File: src/rtl/multisim_rw_pkg.sv
// rtl/multisim_rw_pkg.sv - shared types and widths for the multisim read/write channel
package multisim_rw_pkg;

    localparam int RW_WORD_W = 64;
    localparam int RW_CMD_W  = 3 * RW_WORD_W;
    localparam int RW_RSP_W  = 64;

    localparam logic [RW_WORD_W-1:0] RW_OP_WRITE = 64'd0;
    localparam logic [RW_WORD_W-1:0] RW_OP_READ  = 64'd1;

    typedef struct packed {
        logic [RW_WORD_W-1:0] wdata;
        logic [RW_WORD_W-1:0] addr;
        logic [RW_WORD_W-1:0] op;
    } rw_cmd_t;

    typedef logic [RW_RSP_W-1:0] rw_rsp_t;

    typedef enum logic {
        ARB_IDLE = 1'b0,
        ARB_HOLD = 1'b1
    } arb_state_e;

endpackage

File: src/rtl/multisim_rw_arbiter_if.sv
// rtl/multisim_rw_arbiter_if.sv - requester-side and channel-side signals of the rw arbiter
interface multisim_rw_arbiter_if #(
    parameter int NUM_REQ         = 4,
    parameter int MAX_OUTSTANDING = 4
);
    import multisim_rw_pkg::*;

    localparam int OUT_W = $clog2(MAX_OUTSTANDING) + 1;

    logic [NUM_REQ-1:0]          req_cmd_vld;
    logic [NUM_REQ-1:0]          req_cmd_rdy;
    logic [NUM_REQ*RW_CMD_W-1:0] req_cmd;
    logic [NUM_REQ-1:0]          req_rsp_vld;
    logic [NUM_REQ-1:0]          req_rsp_rdy;
    logic [RW_RSP_W-1:0]         req_rsp;
    logic                        cmd_vld;
    logic                        cmd_rdy;
    logic [RW_CMD_W-1:0]         cmd;
    logic                        rsp_vld;
    logic                        rsp_rdy;
    logic [RW_RSP_W-1:0]         rsp;
    logic [OUT_W-1:0]            outstanding;
    logic                        err_unexpected_rsp;

    modport master (
        input  req_cmd_vld, req_cmd, req_rsp_rdy, cmd_rdy, rsp_vld, rsp,
        output req_cmd_rdy, req_rsp_vld, req_rsp, cmd_vld, cmd, rsp_rdy,
               outstanding, err_unexpected_rsp
    );

    modport slave (
        output req_cmd_vld, req_cmd, req_rsp_rdy, cmd_rdy, rsp_vld, rsp,
        input  req_cmd_rdy, req_rsp_vld, req_rsp, cmd_vld, cmd, rsp_rdy,
               outstanding, err_unexpected_rsp
    );

endinterface

File: src/rtl/multisim_rw_id_fifo.sv
// rtl/multisim_rw_id_fifo.sv - synchronous FIFO holding requester IDs of in-flight commands
module multisim_rw_id_fifo #(
    parameter int WIDTH = 2,
    parameter int DEPTH = 4
) (
    input  logic                       clk,
    input  logic                       rst_n,
    input  logic                       push,
    input  logic [WIDTH-1:0]           wdata,
    input  logic                       pop,
    output logic [WIDTH-1:0]           rdata,
    output logic                       full,
    output logic                       empty,
    output logic [$clog2(DEPTH):0]     count
);

    localparam int AW = $clog2(DEPTH);

    logic [WIDTH-1:0] mem [DEPTH];
    logic [AW-1:0]    wr_ptr;
    logic [AW-1:0]    rd_ptr;
    logic [AW:0]      cnt;
    logic             do_push;
    logic             do_pop;

    assign full    = (cnt == (AW+1)'(DEPTH));
    assign empty   = (cnt == '0);
    assign count   = cnt;
    assign rdata   = mem[rd_ptr];
    assign do_push = push && !full;
    assign do_pop  = pop && !empty;

    always_ff @(posedge clk or negedge rst_n) begin
        if (!rst_n) begin
            wr_ptr <= '0;
            rd_ptr <= '0;
            cnt    <= '0;
        end else begin
            if (do_push) wr_ptr <= wr_ptr + 1'b1;
            if (do_pop)  rd_ptr <= rd_ptr + 1'b1;
            case ({do_push, do_pop})
                2'b10:   cnt <= cnt + 1'b1;
                2'b01:   cnt <= cnt - 1'b1;
                default: cnt <= cnt;
            endcase
        end
    end

    // Storage carries no reset; entries are only read once written.
    always_ff @(posedge clk) begin
        if (do_push) mem[wr_ptr] <= wdata;
    end

endmodule

File: src/rtl/multisim_rw_arbiter.sv
// rtl/multisim_rw_arbiter.sv - round-robin sharing of one rw command/response channel pair
module multisim_rw_arbiter
    import multisim_rw_pkg::*;
#(
    parameter int NUM_REQ         = 4,
    parameter int MAX_OUTSTANDING = 4
) (
    input  logic                  clk,
    input  logic                  rst_n,
    multisim_rw_arbiter_if.master bus
);

    localparam int IDW   = $clog2(NUM_REQ);
    localparam int OUT_W = $clog2(MAX_OUTSTANDING) + 1;

    arb_state_e       state_q;
    arb_state_e       state_d;
    rw_cmd_t          cmd_q;
    rw_cmd_t          cmd_sel;
    logic [IDW-1:0]   last_grant_q;
    logic [IDW-1:0]   grant_id;
    logic [IDW-1:0]   head_id;
    logic             grant_found;
    logic             slot_free;
    logic             accept;
    logic             rsp_rdy;
    logic             pop;
    logic             fifo_full;
    logic             fifo_empty;
    logic [OUT_W-1:0] fifo_count;
    logic             err_q;

    // First valid requester at or after last_grant+1, wrapping modulo NUM_REQ.
    always_comb begin
        int             idx;
        logic [IDW-1:0] idx_w;
        grant_id    = '0;
        grant_found = 1'b0;
        for (int k = 1; k <= NUM_REQ; k++) begin
            idx   = (int'(last_grant_q) + k) % NUM_REQ;
            idx_w = IDW'(idx);
            if (!grant_found && bus.req_cmd_vld[idx_w]) begin
                grant_found = 1'b1;
                grant_id    = idx_w;
            end
        end
    end

    always_comb begin
        cmd_sel = '0;
        for (int i = 0; i < NUM_REQ; i++) begin
            if (grant_id == IDW'(i)) cmd_sel = bus.req_cmd[i*RW_CMD_W +: RW_CMD_W];
        end
    end

    // The slot reloads on the handshake cycle, giving one command per cycle.
    assign slot_free = (state_q == ARB_IDLE) || bus.cmd_rdy;
    assign accept    = slot_free && !fifo_full && grant_found;

    always_comb begin
        bus.req_cmd_rdy = '0;
        if (accept) bus.req_cmd_rdy[grant_id] = 1'b1;
    end

    always_comb begin
        state_d = state_q;
        case (state_q)
            ARB_IDLE: if (accept) state_d = ARB_HOLD;
            ARB_HOLD: if (bus.cmd_rdy) state_d = accept ? ARB_HOLD : ARB_IDLE;
            default:  state_d = ARB_IDLE;
        endcase
    end

    always_ff @(posedge clk or negedge rst_n) begin
        if (!rst_n) begin
            state_q      <= ARB_IDLE;
            cmd_q        <= '0;
            last_grant_q <= IDW'(NUM_REQ - 1);
            err_q        <= 1'b0;
        end else begin
            state_q <= state_d;
            if (accept) begin
                cmd_q        <= cmd_sel;
                last_grant_q <= grant_id;
            end
            if (bus.rsp_vld && fifo_empty) err_q <= 1'b1;
        end
    end

    assign bus.cmd_vld = (state_q == ARB_HOLD);
    assign bus.cmd     = cmd_q;

    multisim_rw_id_fifo #(
        .WIDTH (IDW),
        .DEPTH (MAX_OUTSTANDING)
    ) u_id_fifo (
        .clk   (clk),
        .rst_n (rst_n),
        .push  (accept),
        .wdata (grant_id),
        .pop   (pop),
        .rdata (head_id),
        .full  (fifo_full),
        .empty (fifo_empty),
        .count (fifo_count)
    );

    // Responses return in issue order; the head requester alone may take the current one.
    always_comb begin
        bus.req_rsp_vld = '0;
        if (bus.rsp_vld && !fifo_empty) bus.req_rsp_vld[head_id] = 1'b1;
    end

    assign rsp_rdy                = !fifo_empty && bus.req_rsp_rdy[head_id];
    assign pop                    = bus.rsp_vld && rsp_rdy;
    assign bus.rsp_rdy            = rsp_rdy;
    assign bus.req_rsp            = bus.rsp;
    assign bus.outstanding        = fifo_count;
    assign bus.err_unexpected_rsp = err_q;

endmodule

File: src/flat_wrapper.sv
// flat-port wrapper written by rule: the top's interface ports become plain ports
module multisim_rw_arbiter_flat import multisim_rw_pkg::*;
#(
    parameter int NUM_REQ         = 4,
    parameter int MAX_OUTSTANDING = 4
)
  (clk, rst_n, bus_req_cmd_vld, bus_req_cmd, bus_req_rsp_rdy, bus_cmd_rdy, bus_rsp_vld, bus_rsp, bus_req_cmd_rdy, bus_req_rsp_vld, bus_req_rsp, bus_cmd_vld, bus_cmd, bus_rsp_rdy, bus_outstanding, bus_err_unexpected_rsp);
  multisim_rw_arbiter_if #(.NUM_REQ(NUM_REQ), .MAX_OUTSTANDING(MAX_OUTSTANDING)) bus_i ();
  input  logic clk;
  input  logic rst_n;
  input wire logic [$bits(bus_i.req_cmd_vld)-1:0] bus_req_cmd_vld;
  input wire logic [$bits(bus_i.req_cmd)-1:0] bus_req_cmd;
  input wire logic [$bits(bus_i.req_rsp_rdy)-1:0] bus_req_rsp_rdy;
  input wire logic [$bits(bus_i.cmd_rdy)-1:0] bus_cmd_rdy;
  input wire logic [$bits(bus_i.rsp_vld)-1:0] bus_rsp_vld;
  input wire logic [$bits(bus_i.rsp)-1:0] bus_rsp;
  output wire logic [$bits(bus_i.req_cmd_rdy)-1:0] bus_req_cmd_rdy;
  output wire logic [$bits(bus_i.req_rsp_vld)-1:0] bus_req_rsp_vld;
  output wire logic [$bits(bus_i.req_rsp)-1:0] bus_req_rsp;
  output wire logic [$bits(bus_i.cmd_vld)-1:0] bus_cmd_vld;
  output wire logic [$bits(bus_i.cmd)-1:0] bus_cmd;
  output wire logic [$bits(bus_i.rsp_rdy)-1:0] bus_rsp_rdy;
  output wire logic [$bits(bus_i.outstanding)-1:0] bus_outstanding;
  output wire logic [$bits(bus_i.err_unexpected_rsp)-1:0] bus_err_unexpected_rsp;
  assign bus_i.req_cmd_vld = bus_req_cmd_vld;
  assign bus_i.req_cmd = bus_req_cmd;
  assign bus_i.req_rsp_rdy = bus_req_rsp_rdy;
  assign bus_i.cmd_rdy = bus_cmd_rdy;
  assign bus_i.rsp_vld = bus_rsp_vld;
  assign bus_i.rsp = bus_rsp;
  assign bus_req_cmd_rdy = bus_i.req_cmd_rdy;
  assign bus_req_rsp_vld = bus_i.req_rsp_vld;
  assign bus_req_rsp = bus_i.req_rsp;
  assign bus_cmd_vld = bus_i.cmd_vld;
  assign bus_cmd = bus_i.cmd;
  assign bus_rsp_rdy = bus_i.rsp_rdy;
  assign bus_outstanding = bus_i.outstanding;
  assign bus_err_unexpected_rsp = bus_i.err_unexpected_rsp;
  multisim_rw_arbiter #(.NUM_REQ(NUM_REQ), .MAX_OUTSTANDING(MAX_OUTSTANDING)) u_core (.clk(clk), .rst_n(rst_n), .bus(bus_i));
endmodule
File: config.mk
export PLATFORM = ihp-sg13g2
export DESIGN_NAME = multisim_rw_arbiter_flat
export DESIGN_NICKNAME = d
export VERILOG_FILES = /design/src/rtl/multisim_rw_pkg.sv /design/src/rtl/multisim_rw_arbiter_if.sv /design/src/rtl/multisim_rw_id_fifo.sv /design/src/rtl/multisim_rw_arbiter.sv /design/src/flat_wrapper.sv
export SDC_FILE = /design/constraint.sdc
export NUM_CORES = 1
export LEC_CHECK = 0
export BUFFER_PORTS_ARGS = -buffer_cell sg13g2_buf_2
export CAP_MARGIN = 20
export CORE_AREA = 35 35 343 346
export CTS_CLUSTER_SIZE = 5
export DETAILED_ROUTE_END_ITERATION = 12
export DIE_AREA = 0 0 378 381
export MAX_ROUTING_LAYER = Metal4
export PLACE_DENSITY = 0.62
export RECOVER_POWER = 25
export SLEW_MARGIN = 5
export SYNTH_ARGS = -nofsm -noshare
export SYNTH_HDL_FRONTEND = slang
export SYNTH_SLANG_ARGS = --single-unit
File: constraint.sdc
create_clock -name clk -period 2.7 [get_ports clk]
set_input_delay 0.135 -clock clk [delete_from_list [all_inputs] [get_ports clk]]
set_output_delay 0.135 -clock clk [all_outputs]
set_load 0.01 [all_outputs]
Yosys cells after proc, flatten, opt, wreduce, memory -nomap -nowiden
Memory sizes are Yosys's and may differ from the RTL's.
Cells that the tools add are included.
{ "op_classes": {"addsub": 8, "n_lt_le_gt_ge": 8, "eq_ne": 6, "n_mux": 34, "bitwise_logic": 1, "n_reduce_logical": 22} }
{ "ops": {"columns": ["cell", "count"], "rows": [
  ["192-bit two-way mux", 4],
  ["2-bit by 3-bit < comparator with 1-bit output (second input constant)", 6],
  ["1-bit two-way mux", 15],
  ["1-bit logical AND", 13],
  ["1-bit binary-select mux with 2-bit select", 5],
  ["2-bit by 1-bit adder with 2-bit output (second input constant)", 4],
  ["2-bit two-way mux", 4],
  ["4-bit two-way mux", 2],
  ["2-bit == test (second input constant)", 3],
  ["3-bit case mux with 2 select lines", 1],
  ["1-bit zero test", 5],
  ["2-bit adder (second input constant)", 2],
  ["1-bit demux with 2-bit select", 2],
  ["2-bit by 1-bit == test with 1-bit output (second input constant)", 2],
  ["2-bit by 1-bit >= comparator with 1-bit output (second input constant)", 2],
  ["3-bit by 1-bit adder with 3-bit output (second input constant)", 1],
  ["3-bit == test (second input constant)", 1],
  ["3-bit zero test", 1],
  ["3-bit by 1-bit subtractor with 3-bit output (second input constant)", 1],
  ["2-bit zero test", 1],
  ["1-bit case mux with 2 select lines", 1],
  ["2-bit nonzero test", 1],
  ["1-bit logical OR", 1],
  ["1-bit inverter", 1]
]} }
{ "totals": {"regBits": 203, "ram_bits": 8, "input_bits": 844, "out_inout_bits": 270, "elab_cells": 89, "memories": 1} }
{ "memory_table": {"columns": ["memory", "words", "width", "read_ports", "rd_clocked_by_memory_dff", "wr", "line_no", "source"], "rows": [
  ["u_core.u_id_fifo.mem", 4, 2, 1, 0, 1, "multisim_rw_id_fifo.sv:19", "logic [WIDTH-1:0] mem [DEPTH];"]
]} }

Depth between registers and ports, before layout
Gate-level depths: netlist (run 1).
{ "logic_depth": {"word_depth": 18, "depth_mapped": 10} }

Cells and area by module
From an unflattened synthesis (run 1), not the netlist that was laid out.
{ "unflattened": {"cells_unflattened": 1480, "hier_area_um2": 25613.8} }
{ "by_module_without_submodules": {"columns": ["mod", "n_inst", "cells_each", "area_each_um2", "seq_area_each_um2"], "rows": [
  ["multisim_rw_arbiter", 1, 1414, 24207.7, 9601.8],
  ["multisim_rw_id_fifo", 1, 66, 1406.2, 734.8]
]} }

Worst setup path after synthesis (run 1)
Ideal clock, no wire load.
{ "synth_path": {"path_kind": "reg-to-reg", "startpoint": "register u_core.u_id_fifo.rd_ptr[0]", "endpoint": "register u_core.u_id_fifo.cnt[2] (netlist: u_core.u_id_fifo.count[2])", "arrival_time_ps": 1187, "setup_slack_ps": 1392, "stages_incl_launch_ff": 8, "n_path_buf": 1, "path_cell_list": "dfrbpq_1 > buf_8 > mux4_1 > mux4_1 > nand2_2 > nand4_1 > and3_1 > or3_1"} }
{ "synth_between": {"elab_chain_cells": 8, "word_cells_on_any_way": 10} }
{ "synth_lines": {"columns": ["element", "line_no", "source"], "rows": [
  ["start: declaration", "multisim_rw_id_fifo.sv:21", "logic [AW-1:0] rd_ptr;"],
  ["start signal: assignment", "multisim_rw_id_fifo.sv:40", "if (do_pop) rd_ptr <= rd_ptr + 1'b1;"],
  ["memory 4 x 2 bit *", null, null],
  ["1-bit binary-select mux with 2-bit select *", "multisim_rw_arbiter.sv:114", "assign rsp_rdy = !fifo_empty && bus.req_rsp_rdy[head_id];"],
  ["1-bit two-way mux (implied by the code) *", "multisim_rw_arbiter.sv:114", null],
  ["1-bit logical AND *", "multisim_rw_arbiter.sv:114", null],
  ["1-bit logical AND *", "multisim_rw_arbiter.sv:115", "assign pop = bus.rsp_vld && rsp_rdy;"],
  ["1-bit logical AND *", "multisim_rw_id_fifo.sv:31", "assign do_pop = pop && !empty;"],
  ["2-bit by 1-bit == test with 1-bit output / 2-bit == test (equally long branches)", "multisim_rw_id_fifo.sv:41", "case ({do_push, do_pop})"],
  ["3-bit case mux with 2 select lines / 2-bit nonzero test (equally long branches)", null, null],
  ["end signal: assignment", "multisim_rw_id_fifo.sv:42", "2'b10: cnt <= cnt + 1'b1;"],
  ["end signal: assignment", "multisim_rw_id_fifo.sv:43", "2'b01: cnt <= cnt - 1'b1;"],
  ["end signal: assignment", "multisim_rw_id_fifo.sv:44", "default: cnt <= cnt;"],
  ["end: declaration", "multisim_rw_id_fifo.sv:22", "logic [AW:0] cnt;"]
]} }
Mark *: on every way between the ends. The rest lies on a longest branch, timed or not. The select of a mux whose other input is x is not followed.
A chain may end at the register's enable or synchronous reset.

Final worst setup path (run 1)
{ "layout_path": {"startpoint": "register u_core.last_grant_q[0]", "endpoint": "register u_core.cmd_q, in the netlist u_core.bus.cmd[154]"} }
{ "layout_between": {"elab_chain_cells": 18, "word_cells_on_any_way": 35} }
{ "layout_lines": {"columns": ["element", "line_no", "source"], "rows": [
  ["start: declaration", "multisim_rw_arbiter.sv:20", "logic [IDW-1:0] last_grant_q;"],
  ["start signal: assignment", "multisim_rw_arbiter.sv:78", "last_grant_q <= IDW'(NUM_REQ - 1);"],
  ["start signal: assignment", "multisim_rw_arbiter.sv:84", "last_grant_q <= grant_id;"],
  ["2-bit by 1-bit adder with 2-bit output", "multisim_rw_arbiter.sv:40", "idx = (int'(last_grant_q) + k) % NUM_REQ;"],
  ["1-bit binary-select mux with 2-bit select", "multisim_rw_arbiter.sv:42", "if (!grant_found && bus.req_cmd_vld[idx_w]) begin"],
  ["1-bit two-way mux (implied by the code)", "multisim_rw_arbiter.sv:42", null],
  ["1-bit two-way mux", "multisim_rw_arbiter.sv:42", null],
  ["1-bit zero test", "multisim_rw_arbiter.sv:42", null],
  ["1-bit logical AND", "multisim_rw_arbiter.sv:42", null],
  ["1-bit two-way mux", "multisim_rw_arbiter.sv:42", null],
  ["1-bit zero test", "multisim_rw_arbiter.sv:42", null],
  ["1-bit logical AND", "multisim_rw_arbiter.sv:42", null],
  ["1-bit two-way mux", "multisim_rw_arbiter.sv:42", null],
  ["1-bit zero test", "multisim_rw_arbiter.sv:42", null],
  ["1-bit logical AND", "multisim_rw_arbiter.sv:42", null],
  ["2-bit two-way mux", "multisim_rw_arbiter.sv:42", null],
  ["2-bit zero test", "multisim_rw_arbiter.sv:52", "if (grant_id == IDW'(i)) cmd_sel = bus.req_cmd[i*RW_CMD_W +: RW_CMD_W];"],
  ["192-bit two-way mux (4 in series)", "multisim_rw_arbiter.sv:52", null],
  ["end signal: assignment", "multisim_rw_arbiter.sv:83", "cmd_q <= cmd_sel;"],
  ["end: declaration", "multisim_rw_arbiter.sv:18", "rw_cmd_t cmd_q;"]
]} }
Several ways; a longest one is shown, not always the timed one. The select of a mux whose other input is x is not followed.

==> impl_metrics.csv, run 1 <==
group,metric,value,unit
run_status,status,"finished, final reports clean",
pwr,swShare,32.2,%
worst_setup_path,r2r_cells,10,
drt,metal2_length,69700,µm
cts,cts.repair.resized,0,
synthesis,synthesis.area,0.0245,mm²
worst_setup_path,rrSetupSlack,0.60,ns
placement,io_buffers,985,
cts,clock_latency,0.28,ns
drt,dr_wl_metal3,66500,µm
final_layout,final_common_cell,"buf_2",
final_layout,area_delta_synth_final,47.2,%
synthesis,syn_inst,1477,
drt,routed_wl,141000,µm
grt,grt_first_pass_wirelength,179000,µm
drt,wl_per_cell,54.6,µm
pwr,clkPwrFrac,23.4,%
sta,tightest_slew,0.866,ns
grt,first_global_vias,17000,
sta,finalHoldViolations,0,
flow_run,maxCapViolCount,0,
floorplanning,start_util,26.0,%
pwr,power_frac_seq,37.6,%
sta,slew_viol_final,0,
grt,track_usage,16.6,%
worst_setup_path,critPathKind,"reg2reg",
worst_setup_path,worstPathArrival,2.25,ns
placement,globalplace.congestion,0.863,
synthesis,yosysWarnings,1,
cts,post-cts-setup-buffers,0,
cts,numCtsBuffers,52,
cts,cts_tree,"built",
synthesis,synth_seq_cells,211,
pwr,p_sw,6.00,mW
drt,drt_iter0_drc,1285,
placement,place.detailed.hpwl,126000,µm
cts,cts_root_buffer,"buf_16",
sta,min_period,2.10,ns
cts,clk_pin_slew,0.02,ns
sta,grt_setup_unrepaired,"no",
sta,max_freq,0.477,GHz
drt,viasPerCell,6.44,
worst_setup_path,timing.rr.start,"u_core.last_grant_q[0]",
grt,grt_remaining_overflow,0,
worst_setup_path,worstSetupStartpointType,"flop",
drt,antenna_left,0,
worst_setup_path,worstSetupStartpoint,"u_core.last_grant_q[0]",
floorplanning,num_io_pins,1114,
worst_setup_path,cp_max_fo,8,
synthesis,avgSynthCellArea,16.6,µm²
sta,finalSetupViolations,0,
worst_hold_path,min_to,"u_core.bus.err_unexpected_rsp",
worst_setup_path,crit_path_end_kind,"flop",
drt,metal4_length,4360,µm
pwr,p_leak,3890,nW
floorplanning,dieArea,0.144,mm²
final_layout,layout-drive-gt1-share,41.7,%
worst_hold_path,hold_path.class,"in2reg",
floorplanning,rows,81,
pwr,peakVddDrop,15400,µV
placement,placed_area,0.0335,mm²
grt,grt_max_degree,9,
sta,fin_tns_setup,0,ns
synthesis,yosysSeqAreaShare,42.2,%
worst_setup_path,timing.rr.end,"u_core.bus.cmd[154]",
worst_setup_path,timing.critical_path.required,2.85,ns
final_layout,final_cell_mix,"buf_2, buf_1, dfrbpq_1",
floorplanning,die_w,378,µm
worst_hold_path,holdPathStages,2,
synthesis,synth_cell_type_count,30,
pwr,powerDensity,517,mW/mm²
final_layout,fin_nets,3409,
sta,fin_crit_sh,77.6,%
worst_hold_path,hold_path_startpoint,"bus_rsp_vld",
cts,cts.sinks,211,
sta,drv_fanout,0,
final_layout,final_core_util,38.3,%
sta,fin_skew,0.00563,ns
cts,htree_levels,3,
sta,relSlewSlack,65.5,%
grt,antenna_found_initial,3,
floorplanning,taps,0,
final_layout,design_area,0.0361,mm²
cts,postCtsHoldBufs,0,
pwr,p_int,12.7,mW
drt,dr.pass1.iters,5,
drt,vias,16600,
cts,cts_buffer_depth,3,
drt,drc,0,
pwr,pwr-share-comb,39.0,%
floorplanning,core,0.0942,mm²
floorplanning,die_h,381,µm
[how the worst max path moves through the flow]
stage                                 to  slack [ns]  cells past startpoint
2_1_floorplan  u_core.u_id_fifo.count[2]        1.39                      7
3_3_place_gp          u_core.bus.cmd[23]        0.70                      8
3_5_place_dp         u_core.bus.cmd[154]        0.64                     10
4_1_cts              u_core.bus.cmd[102]        0.64                     10
5_1_grt              u_core.bus.cmd[111]        0.46                     10
6_report             u_core.bus.cmd[154]        0.60                     10
[per-layer routing]
metal   global-route usage, %  vias up  share of wire, %
Metal3                   20.7      604                47
Metal2                   27.8     8275                50
Metal1                      -     7697                 -
Metal5                      -        -                 0
Metal4                  0.285        0               3.1
[Yosys cell counts (all sizes together)]
cell / count / area share, %
mux2: 195 / 14
tiehi: 1 / 0.030
xnor2: 7 / 0.41
o21ai: 14 / 0.52
nand3: 4 / 0.15
or2: 2 / 0.074
and2: 195 / 7.2
or4: 1 / 0.059
nand4: 2 / 0.089
inv: 5 / 0.11
or3: 1 / 0.052
dfrbpq: 211 / 42
nand2: 13 / 0.40
a221oi: 193 / 11
nor2: 200 / 5.9
mux4: 3 / 0.47
buf: 205 / 8.0
nor3: 7 / 0.26
nor2b: 4 / 0.16
a21oi: 202 / 7.5
and3: 4 / 0.21
a21o: 1 / 0.052
nand3b: 1 / 0.052
nand2b: 6 / 0.24
[power by group through the flow]
stage                     registers [mW]  clock network [mW]  logic [mW]
after floorplan                     7.10                   0        3.81
after global placement              6.96                   0        7.13
after detailed placement            6.99                   0        7.21
after CTS                           7.00                4.37        7.24
after global routing                7.11                4.51        7.81
final                               7.01                4.36        7.28
[area by class of cell]
class	instances	area (µm²)
multi-input cells	1055	12200
inverters	5	27.2
clock inverters	1	5.44
tie cells	8	58.1
fillers	6009	58100
repair buffers	1232	10900
flip-flops and latches	211	10300
diodes	2	10.9
clock buffers	58	2610
[critical path, stage by stage, from the launching register on]
cell,delay [ns]
dfrbpq_1,0.17
buf_1,0.15
nand2_1,0.08
a21oi_1,0.07
a221oi_1,0.21
buf_8,0.17
buf_1,0.27
buf_1,0.32
mux2_1,0.24
a221oi_1,0.18
a21oi_1,0.11
[flip-flops by register name, indices dropped and copies added, names as in the netlist]
signal,cells
u_core.u_id_fifo.rd_ptr,2
u_core.bus.err_unexpected_rsp,1
u_core.bus.cmd,192
u_core.u_id_fifo.wr_ptr,2
u_core.last_grant_q,2
u_core.u_id_fifo.count,3
u_core.u_id_fifo.mem,8
u_core.bus.cmd_vld,1
[cells by family (layout without fill, tap and decap cells)]
| family | count (synthesis) | after routing | synth area share, % |
|---|---|---|---|
| buf+inv | 210 | 1296 | 8.15 |
| other cells | 1 | 10 | 0.0296 |
| simple gates | 440 | 440 | 14.9 |
| mux | 198 | 198 | 14.9 |
| flops | 211 | 211 | 42.2 |
| xor+xnor | 7 | 7 | 0.414 |
| compound gates | 410 | 410 | 19.5 |
[metrics by stage]
stage | hold slack [ns] | total power [mW] | std cells | setup slack (ns)
after floorplan | 0.232 | 10.9 | 1484 | 1.39
after detailed placement | 0.270 | 14.2 | 2511 | 0.635
after global routing | 0.00123 | 19.4 | 2572 | 0.455
final | 0.0563 | 18.7 | 2572 | 0.605
after CTS | 0.0159 | 18.6 | 2570 | 0.639
after global placement | 0.270 | 14.1 | 2511 | 0.704
(Power assumes the default switching activity.)
==> run 2: changes to the inputs <==
--- a/config.mk
+++ b/config.mk
@@ -7,12 +7,12 @@
 export LEC_CHECK = 0
 export BUFFER_PORTS_ARGS = -buffer_cell sg13g2_buf_2
 export CAP_MARGIN = 20
-export CORE_AREA = 35 35 343 346
+export CORE_AREA = 35 35 341 344
 export CTS_CLUSTER_SIZE = 5
 export DETAILED_ROUTE_END_ITERATION = 12
-export DIE_AREA = 0 0 378 381
+export DIE_AREA = 0 0 376 379
 export MAX_ROUTING_LAYER = Metal4
-export PLACE_DENSITY = 0.62
+export PLACE_DENSITY = 0.65
 export RECOVER_POWER = 25
 export SLEW_MARGIN = 5
 export SYNTH_ARGS = -nofsm -noshare
==> constraint.sdc (replaced) <==
create_clock -name clk -period 1.72 [get_ports clk]
set_input_delay 0.086 -clock clk [delete_from_list [all_inputs] [get_ports clk]]
set_output_delay 0.086 -clock clk [all_outputs]
set_load 0.01 [all_outputs]
==> run 2 against run 1 <==
The run now ends with fanout limit unresolved. Clock power is 58% higher. Global-route usage is 0.36 points higher. Setup slack worse by 0.50 ns. Critical path depth stayed put. Core utilization is 1.5 points higher. Wire length is 0.74% higher.
==> impl_metrics.csv, run 2 (synthesis results as in run 1) <==
group,metric,value,unit
run_status,status,"finished, violations left",
run_status,violations,"fanout limit",
worst_setup_path,max_stage_delay,0.21,ns
grt,track_usage,16.9,%
floorplanning,num_io_pins,1114,
final_layout,fin_nets,3472,
floorplanning,rows,81,
sta,max_freq,0.618,GHz
drt,wl_per_cell,53.6,µm
floorplanning,die_w,376,µm
cts,clock_latency,0.28,ns
cts,cts.sinks,211,
worst_hold_path,hold_path.class,"in2reg",
pwr,peakVddDrop,8270,µV
sta,drv_fanout,1,
floorplanning,dieArea,0.143,mm²
cts,htree_levels,3,
sta,fin_crit_sh,94.1,%
drt,viasPerCell,6.47,
cts,cts_tree,"built",
drt,routed_wl,142000,µm
grt,grt_remaining_overflow,0,
grt,grt_first_pass_wirelength,183000,µm
drt,dr_wl_metal3,66700,µm
sta,grt_setup_unrepaired,"yes",
final_layout,instances_no_fill,2639,
sta,tightest_slew,0.316,ns
grt,grt_max_degree,9,
sta,finalHoldViolations,0,
placement,io_buffers,985,
final_layout,layout-drive-gt1-share,43.0,%
pwr,powerDensity,805,mW/mm²
pwr,power,30.0,mW
final_layout,area_delta_synth_final,51.9,%
cts,cts_root_buffer,"buf_16",
cts,cts_buffer_depth,3,
final_layout,final_cell_mix,"buf_2, buf_1, dfrbpq_1",
worst_setup_path,worstSetupStartpointType,"flop",
worst_setup_path,worstPathArrival,1.77,ns
floorplanning,core,0.0936,mm²
final_layout,fillCellCount,5870,
drt,drc,0,
worst_setup_path,critPathSlowestCell,"dfrbpq_1",
placement,place_inst,2556,
cts,numCtsBuffers,52,
floorplanning,start_util,26.2,%
grt,first_global_vias,17400,
drt,vias,17100,
sta,min_period,1.62,ns
drt,dr.pass1.iters,5,
drt,metal4_length,5610,µm
sta,relSlewSlack,87.4,%
grt,antenna_found_initial,0,
worst_setup_path,critPathKind,"reg2reg",
flow_run,maxCapViolCount,0,
worst_setup_path,timing.critical_path.required,1.87,ns
worst_setup_path,crit_path_end_kind,"flop",
placement,place.detailed.hpwl,127000,µm
sta,worst_hold_slack,0.0493,ns
final_layout,regArea,0.0103,mm²
worst_setup_path,crit_path_cell_trace,"nand2_2, o21ai_1, a221oi_1, buf_2, buf_16, buf_2, buf_1, mux2_1, a221oi_1, a21oi_1",
final_layout,multiInputGateArea,0.0122,mm²
drt,drt_iter0_drc,1593,
worst_setup_path,cp_max_fo,8,
sta,fin_skew,0.00849,ns
cts,clk_pin_slew,0.02,ns
drt,antenna_left,0,
pwr,p_leak,3820,nW
final_layout,final_common_cell,"buf_2",
sta,slew_viol_final,0,
sta,finalSetupViolations,0,
placement,globalplace.congestion,0.851,
floorplanning,taps,0,
drt,metal2_length,69200,µm
floorplanning,die_h,379,µm
sta,fin_tns_setup,0,ns
final_layout,largest_reg_flops,192,
==> run 2: cell types whose count changed in the layout (fill, tap and decap cells not counted), sizes merged <==
cell,previous run,this run
buf,1290,1337
dlygate4sd3,0,16
antennanp,2,6
==> run 2: layer usage <==
layer	global-route usage, %	share of wire, %	vias up
Metal5	-	0	-
Metal4	0.266	4.0	0
Metal1	-	-	7823
Metal2	28.6	49	8505
Metal3	21.0	47	736
==> run 2: path summary, 6_finish.rpt <==
| path | from | end | slack (ns) | depth (start not counted) |
|---|---|---|---|---|
| setup / recovery | u_core.last_grant_q[0] | u_core.bus.cmd[152] | 0.10 | 10 |
| setup reg to reg | u_core.last_grant_q[0] | u_core.bus.cmd[152] | 0.10 | 10 |
| max in group asynchronous | rst_n | u_core.bus.cmd[9] | 0.59 | 4 |
| min in group asynchronous | rst_n | u_core.bus.cmd[77] | 0.40 | 2 |
| hold / removal | bus_req_cmd[651] | u_core.bus.cmd[75] | 0.05 | 3 |
| hold reg to reg | u_core.bus.err_unexpected_rsp | u_core.bus.err_unexpected_rsp | 0.28 | 1 |
==> run 2: stage by stage <==
step / area [µm²] / utilization [%] / worst slack [ns]
finish: 37200 / 39.8 / 0.101
global route: 37200 / 39.7 / 0.00313
CTS: 37200 / 39.7 / 0.0259
detailed placement: 34300 / 36.6 / 0.0459
global placement: 34300 / 36.6 / 0.0600
floorplan: 24600 / - / 0.412
==> run 2: worst max-delay path, delay by kind of cell, from the launching register on <==
| kind | cells | cell delay (ns) |
|---|---|---|
| buffers and inverters | 4 | 0.55 |
| AOI/OAI and AO/OA | 4 | 0.50 |
| DFF | 1 | 0.21 |
| muxes | 1 | 0.18 |
| and+or+nand+nor | 1 | 0.05 |
==> run 2: what timing repair did <==
| item | in CTS | in global routing |
|---|---|---|
| hold endpoints to repair | 16 | 0 |
| resized for setup | 1 | 15 |
| setup endpoints to repair | 2 | 28 |
| cloned | 0 | 0 |
| pin swaps | 1 | 6 |
| hold buffers | 16 | 0 |
| setup buffers | 1 | 1 |
==> run 2: power breakdown <==
group	switching [mW]	internal, mW	total, mW
Combinational	6.44	5.66	12.1
Clock	2.02	4.85	6.87
Sequential	1.02	9.98	11.0
==> run 2: area by class of cell <==
class | instances | share of cell area, %
Antenna cell | 6 | 0.0877
Clock buffer | 58 | 7.01
Clock inverter | 1 | 0.0146
Inverter | 5 | 0.0731
Multi-Input combinational cell | 1055 | 32.7
Sequential cell | 211 | 27.8
Tie cell | 8 | 0.156
Timing Repair Buffer | 1295 | 32.2
==> run 3: changes to the inputs <==
--- a/config.mk
+++ b/config.mk
@@ -7,12 +7,13 @@
 export LEC_CHECK = 0
 export BUFFER_PORTS_ARGS = -buffer_cell sg13g2_buf_2
 export CAP_MARGIN = 20
-export CORE_AREA = 35 35 341 344
+export CORE_AREA = 35 35 349 352
 export CTS_CLUSTER_SIZE = 5
 export DETAILED_ROUTE_END_ITERATION = 12
-export DIE_AREA = 0 0 376 379
+export DIE_AREA = 0 0 384 387
+export HOLD_SLACK_MARGIN = 0.15
 export MAX_ROUTING_LAYER = Metal4
-export PLACE_DENSITY = 0.65
+export PLACE_DENSITY = 0.63
 export RECOVER_POWER = 25
 export SLEW_MARGIN = 5
 export SYNTH_ARGS = -nofsm -noshare
==> run 3 against run 2 <==
The run ends with setup timing unresolved. Setup slack got worse by 0.11 ns. Clock power is 0.6% higher. Flip-flop and latch count stayed put. Critical path depth did not move. Final cell count up 24%. Worst hold slack improved by 0.10 ns. Clock skew is essentially flat. Via count rose by 29%. Final area increased by 28%.
==> impl_metrics.csv, run 3 (synthesis results as in run 1) <==
group,metric,value,unit
run_status,status,"finished, violations left",
run_status,violations,"setup timing",
final_layout,area_delta_synth_final,94.0,%
cts,htree_levels,3,
worst_setup_path,r2r_cells,10,
sta,worst_hold_slack,0.154,ns
worst_setup_path,timing.critical_path.required,1.86,ns
floorplanning,die_h,387,µm
final_layout,fillCellCount,5319,
sta,min_period,1.73,ns
placement,dp_slack,-0.115,ns
worst_hold_path,min_to,"u_core.bus.cmd[55]",
worst_setup_path,critPathSlowestCell,"buf_4",
sta,relSlewSlack,85.7,%
floorplanning,taps,0,
sta,fin_crit_sh,101,%
sta,grt_setup_unrepaired,"yes",
pwr,peakVddDrop,11200,µV
placement,io_buffers,985,
final_layout,design_area,0.0476,mm²
pwr,p_leak,3750,nW
cts,cts_tree,"built",
worst_setup_path,worstPathArrival,1.87,ns
placement,place.detailed.hpwl,128000,µm
drt,routed_wl,170000,µm
drt,drt_iter0_drc,2645,
cts,numCtsBuffers,52,
drt,wl_per_cell,52.1,µm
final_layout,instances_no_fill,3267,
cts,cts.sinks,211,
sta,slew_viol_final,0,
sta,drv_fanout,0,
cts,cts_buffer_depth,3,
placement,place_inst,2550,
worst_setup_path,worstSetupStartpointType,"flop",
final_layout,fin_nets,4104,
cts,cts_root_buffer,"buf_16",
sta,max_freq,0.577,GHz
sta,setup_ws,-0.0125,ns
drt,drc,0,
worst_hold_path,holdPathStages,4,
grt,grt_max_degree,9,
worst_setup_path,crit_path_cell_trace,"buf_2, a21oi_1, o21ai_1, o21ai_1, buf_4, buf_1, buf_1, and2_1, a221oi_1, a21oi_1",
grt,first_global_vias,20000,
floorplanning,die_w,384,µm
pwr,p_int,21.2,mW
drt,antenna_left,0,
floorplanning,num_io_pins,1114,
final_layout,largest_reg_flops,192,
final_layout,layout-drive-gt1-share,34.7,%
pwr,p_sw,10.3,mW
worst_setup_path,timing.rr.start,"u_core.last_grant_q[1]",
pwr,pwr-share-comb,43.0,%
final_layout,final_core_util,48.3,%
pwr,clkPwrFrac,21.9,%
grt,grt_remaining_overflow,0,
floorplanning,start_util,24.9,%
worst_setup_path,cp_max_fo,8,
drt,vias,22000,
sta,finalHoldViolations,0,
worst_setup_path,max_stage_delay,0.23,ns
pwr,power_frac_seq,35.1,%
grt,track_usage,18.3,%
sta,fin_tns_setup,-0.0125,ns
worst_setup_path,rrSetupSlack,-0.01,ns
floorplanning,rows,83,
worst_setup_path,crit_path_end_kind,"flop",
floorplanning,dieArea,0.149,mm²
drt,dr.pass1.iters,6,
flow_run,maxCapViolCount,0,
cts,clock_latency,0.28,ns
sta,tightest_slew,0.359,ns
floorplanning,core,0.0985,mm²
placement,globalplace.congestion,0.836,
worst_hold_path,hold_path.class,"in2reg",
placement,placed_area,0.0341,mm²
drt,viasPerCell,6.75,
pwr,power,31.5,mW
pwr,swShare,32.8,%
worst_hold_path,hold_path_startpoint,"bus_req_cmd[247]",
pwr,powerDensity,663,mW/mm²
final_layout,final_cell_mix,"buf_2, dlygate4sd3_1, dfrbpq_1",
worst_setup_path,timing.rr.end,"u_core.bus.cmd[112]",
sta,fin_skew,0.00862,ns
worst_setup_path,critPathKind,"reg2reg",
sta,finalSetupViolations,1,
grt,antenna_found_initial,2,
final_layout,final_common_cell,"buf_2",
grt,grt_first_pass_wirelength,208000,µm
cts,clk_pin_slew,0.02,ns
## run 3: changes by cell type in the layout (fill, tap and decap cells not counted), moves of 2 or more
| cell | previous run | this run |
|---|---|---|
| dfrbpq_2 | 0 | 2 |
| buf_8 | 26 | 21 |
| antennanp | 6 | 2 |
| dlygate4sd3_1 | 16 | 655 |
| buf_1 | 211 | 207 |
| dfrbpq_1 | 211 | 209 |
## run 3: worst max-delay path by stage
stage	slack [ns]	from	cells past startpoint	to
floorplan	0.41	u_core.u_id_fifo.rd_ptr[0]	7	u_core.u_id_fifo.count[2]
global placement	-0.08	bus_req_cmd_vld[3]	11	u_core.bus.cmd[129]
detailed placement	-0.11	bus_req_cmd_vld[3]	11	u_core.bus.cmd[129]
CTS	0.02	u_core.last_grant_q[1]	8	bus_req_cmd_rdy[1]
global route	-0.12	u_core.last_grant_q[1]	9	u_core.bus.cmd[47]
finish	-0.01	u_core.last_grant_q[1]	10	u_core.bus.cmd[112]
## run 3: worst max-delay path, delay by kind of cell, from the launching register on
| family | cells | cell delay [ns] |
|---|---|---|
| buf+inv | 4 | 0.68 |
| flops | 1 | 0.22 |
| simple gates | 1 | 0.10 |
| compound gates | 5 | 0.57 |
## run 3: repair_timing
action	4_1_cts	5_1_grt
setup endpoints to repair	4	54
hold endpoints to repair	198	118
pin swaps	1	7
setup buffers	1	0
hold buffers	523	132
gates cloned	0	0
resized for setup	0	21
## run 3: routing by layer
layer,track usage (%),wire [µm]
Metal2,32.3,81500
Metal3,20.6,71500
Metal4,1.40,17100
Metal5,-,0
## run 3: power by group through the flow
stage / sequential [mW] / clock (mW) / combinational, mW
after CTS: 11.0 / 6.85 / 12.6
after global placement: 11.0 / 0 / 11.7
after global routing: 11.2 / 7.10 / 14.3
after detailed placement: 11.0 / 0 / 11.8
after floorplan: 11.1 / 0 / 5.99
final: 11.1 / 6.91 / 13.5
## run 3: cell type report
| type | instances | area (µm²) | share of cell area (%) |
|---|---|---|---|
| timing repair buffer | 1927 | 22300 | 46.9 |
| multi-input combinational | 1055 | 12200 | 25.6 |
| sequential | 211 | 10300 | 21.7 |
| clock buffer | 58 | 2610 | 5.48 |
| tie | 8 | 58.1 | 0.122 |
| inverter | 5 | 27.2 | 0.0572 |
| antenna | 2 | 10.9 | 0.0229 |
| clock inverter | 1 | 5.44 | 0.0114 |
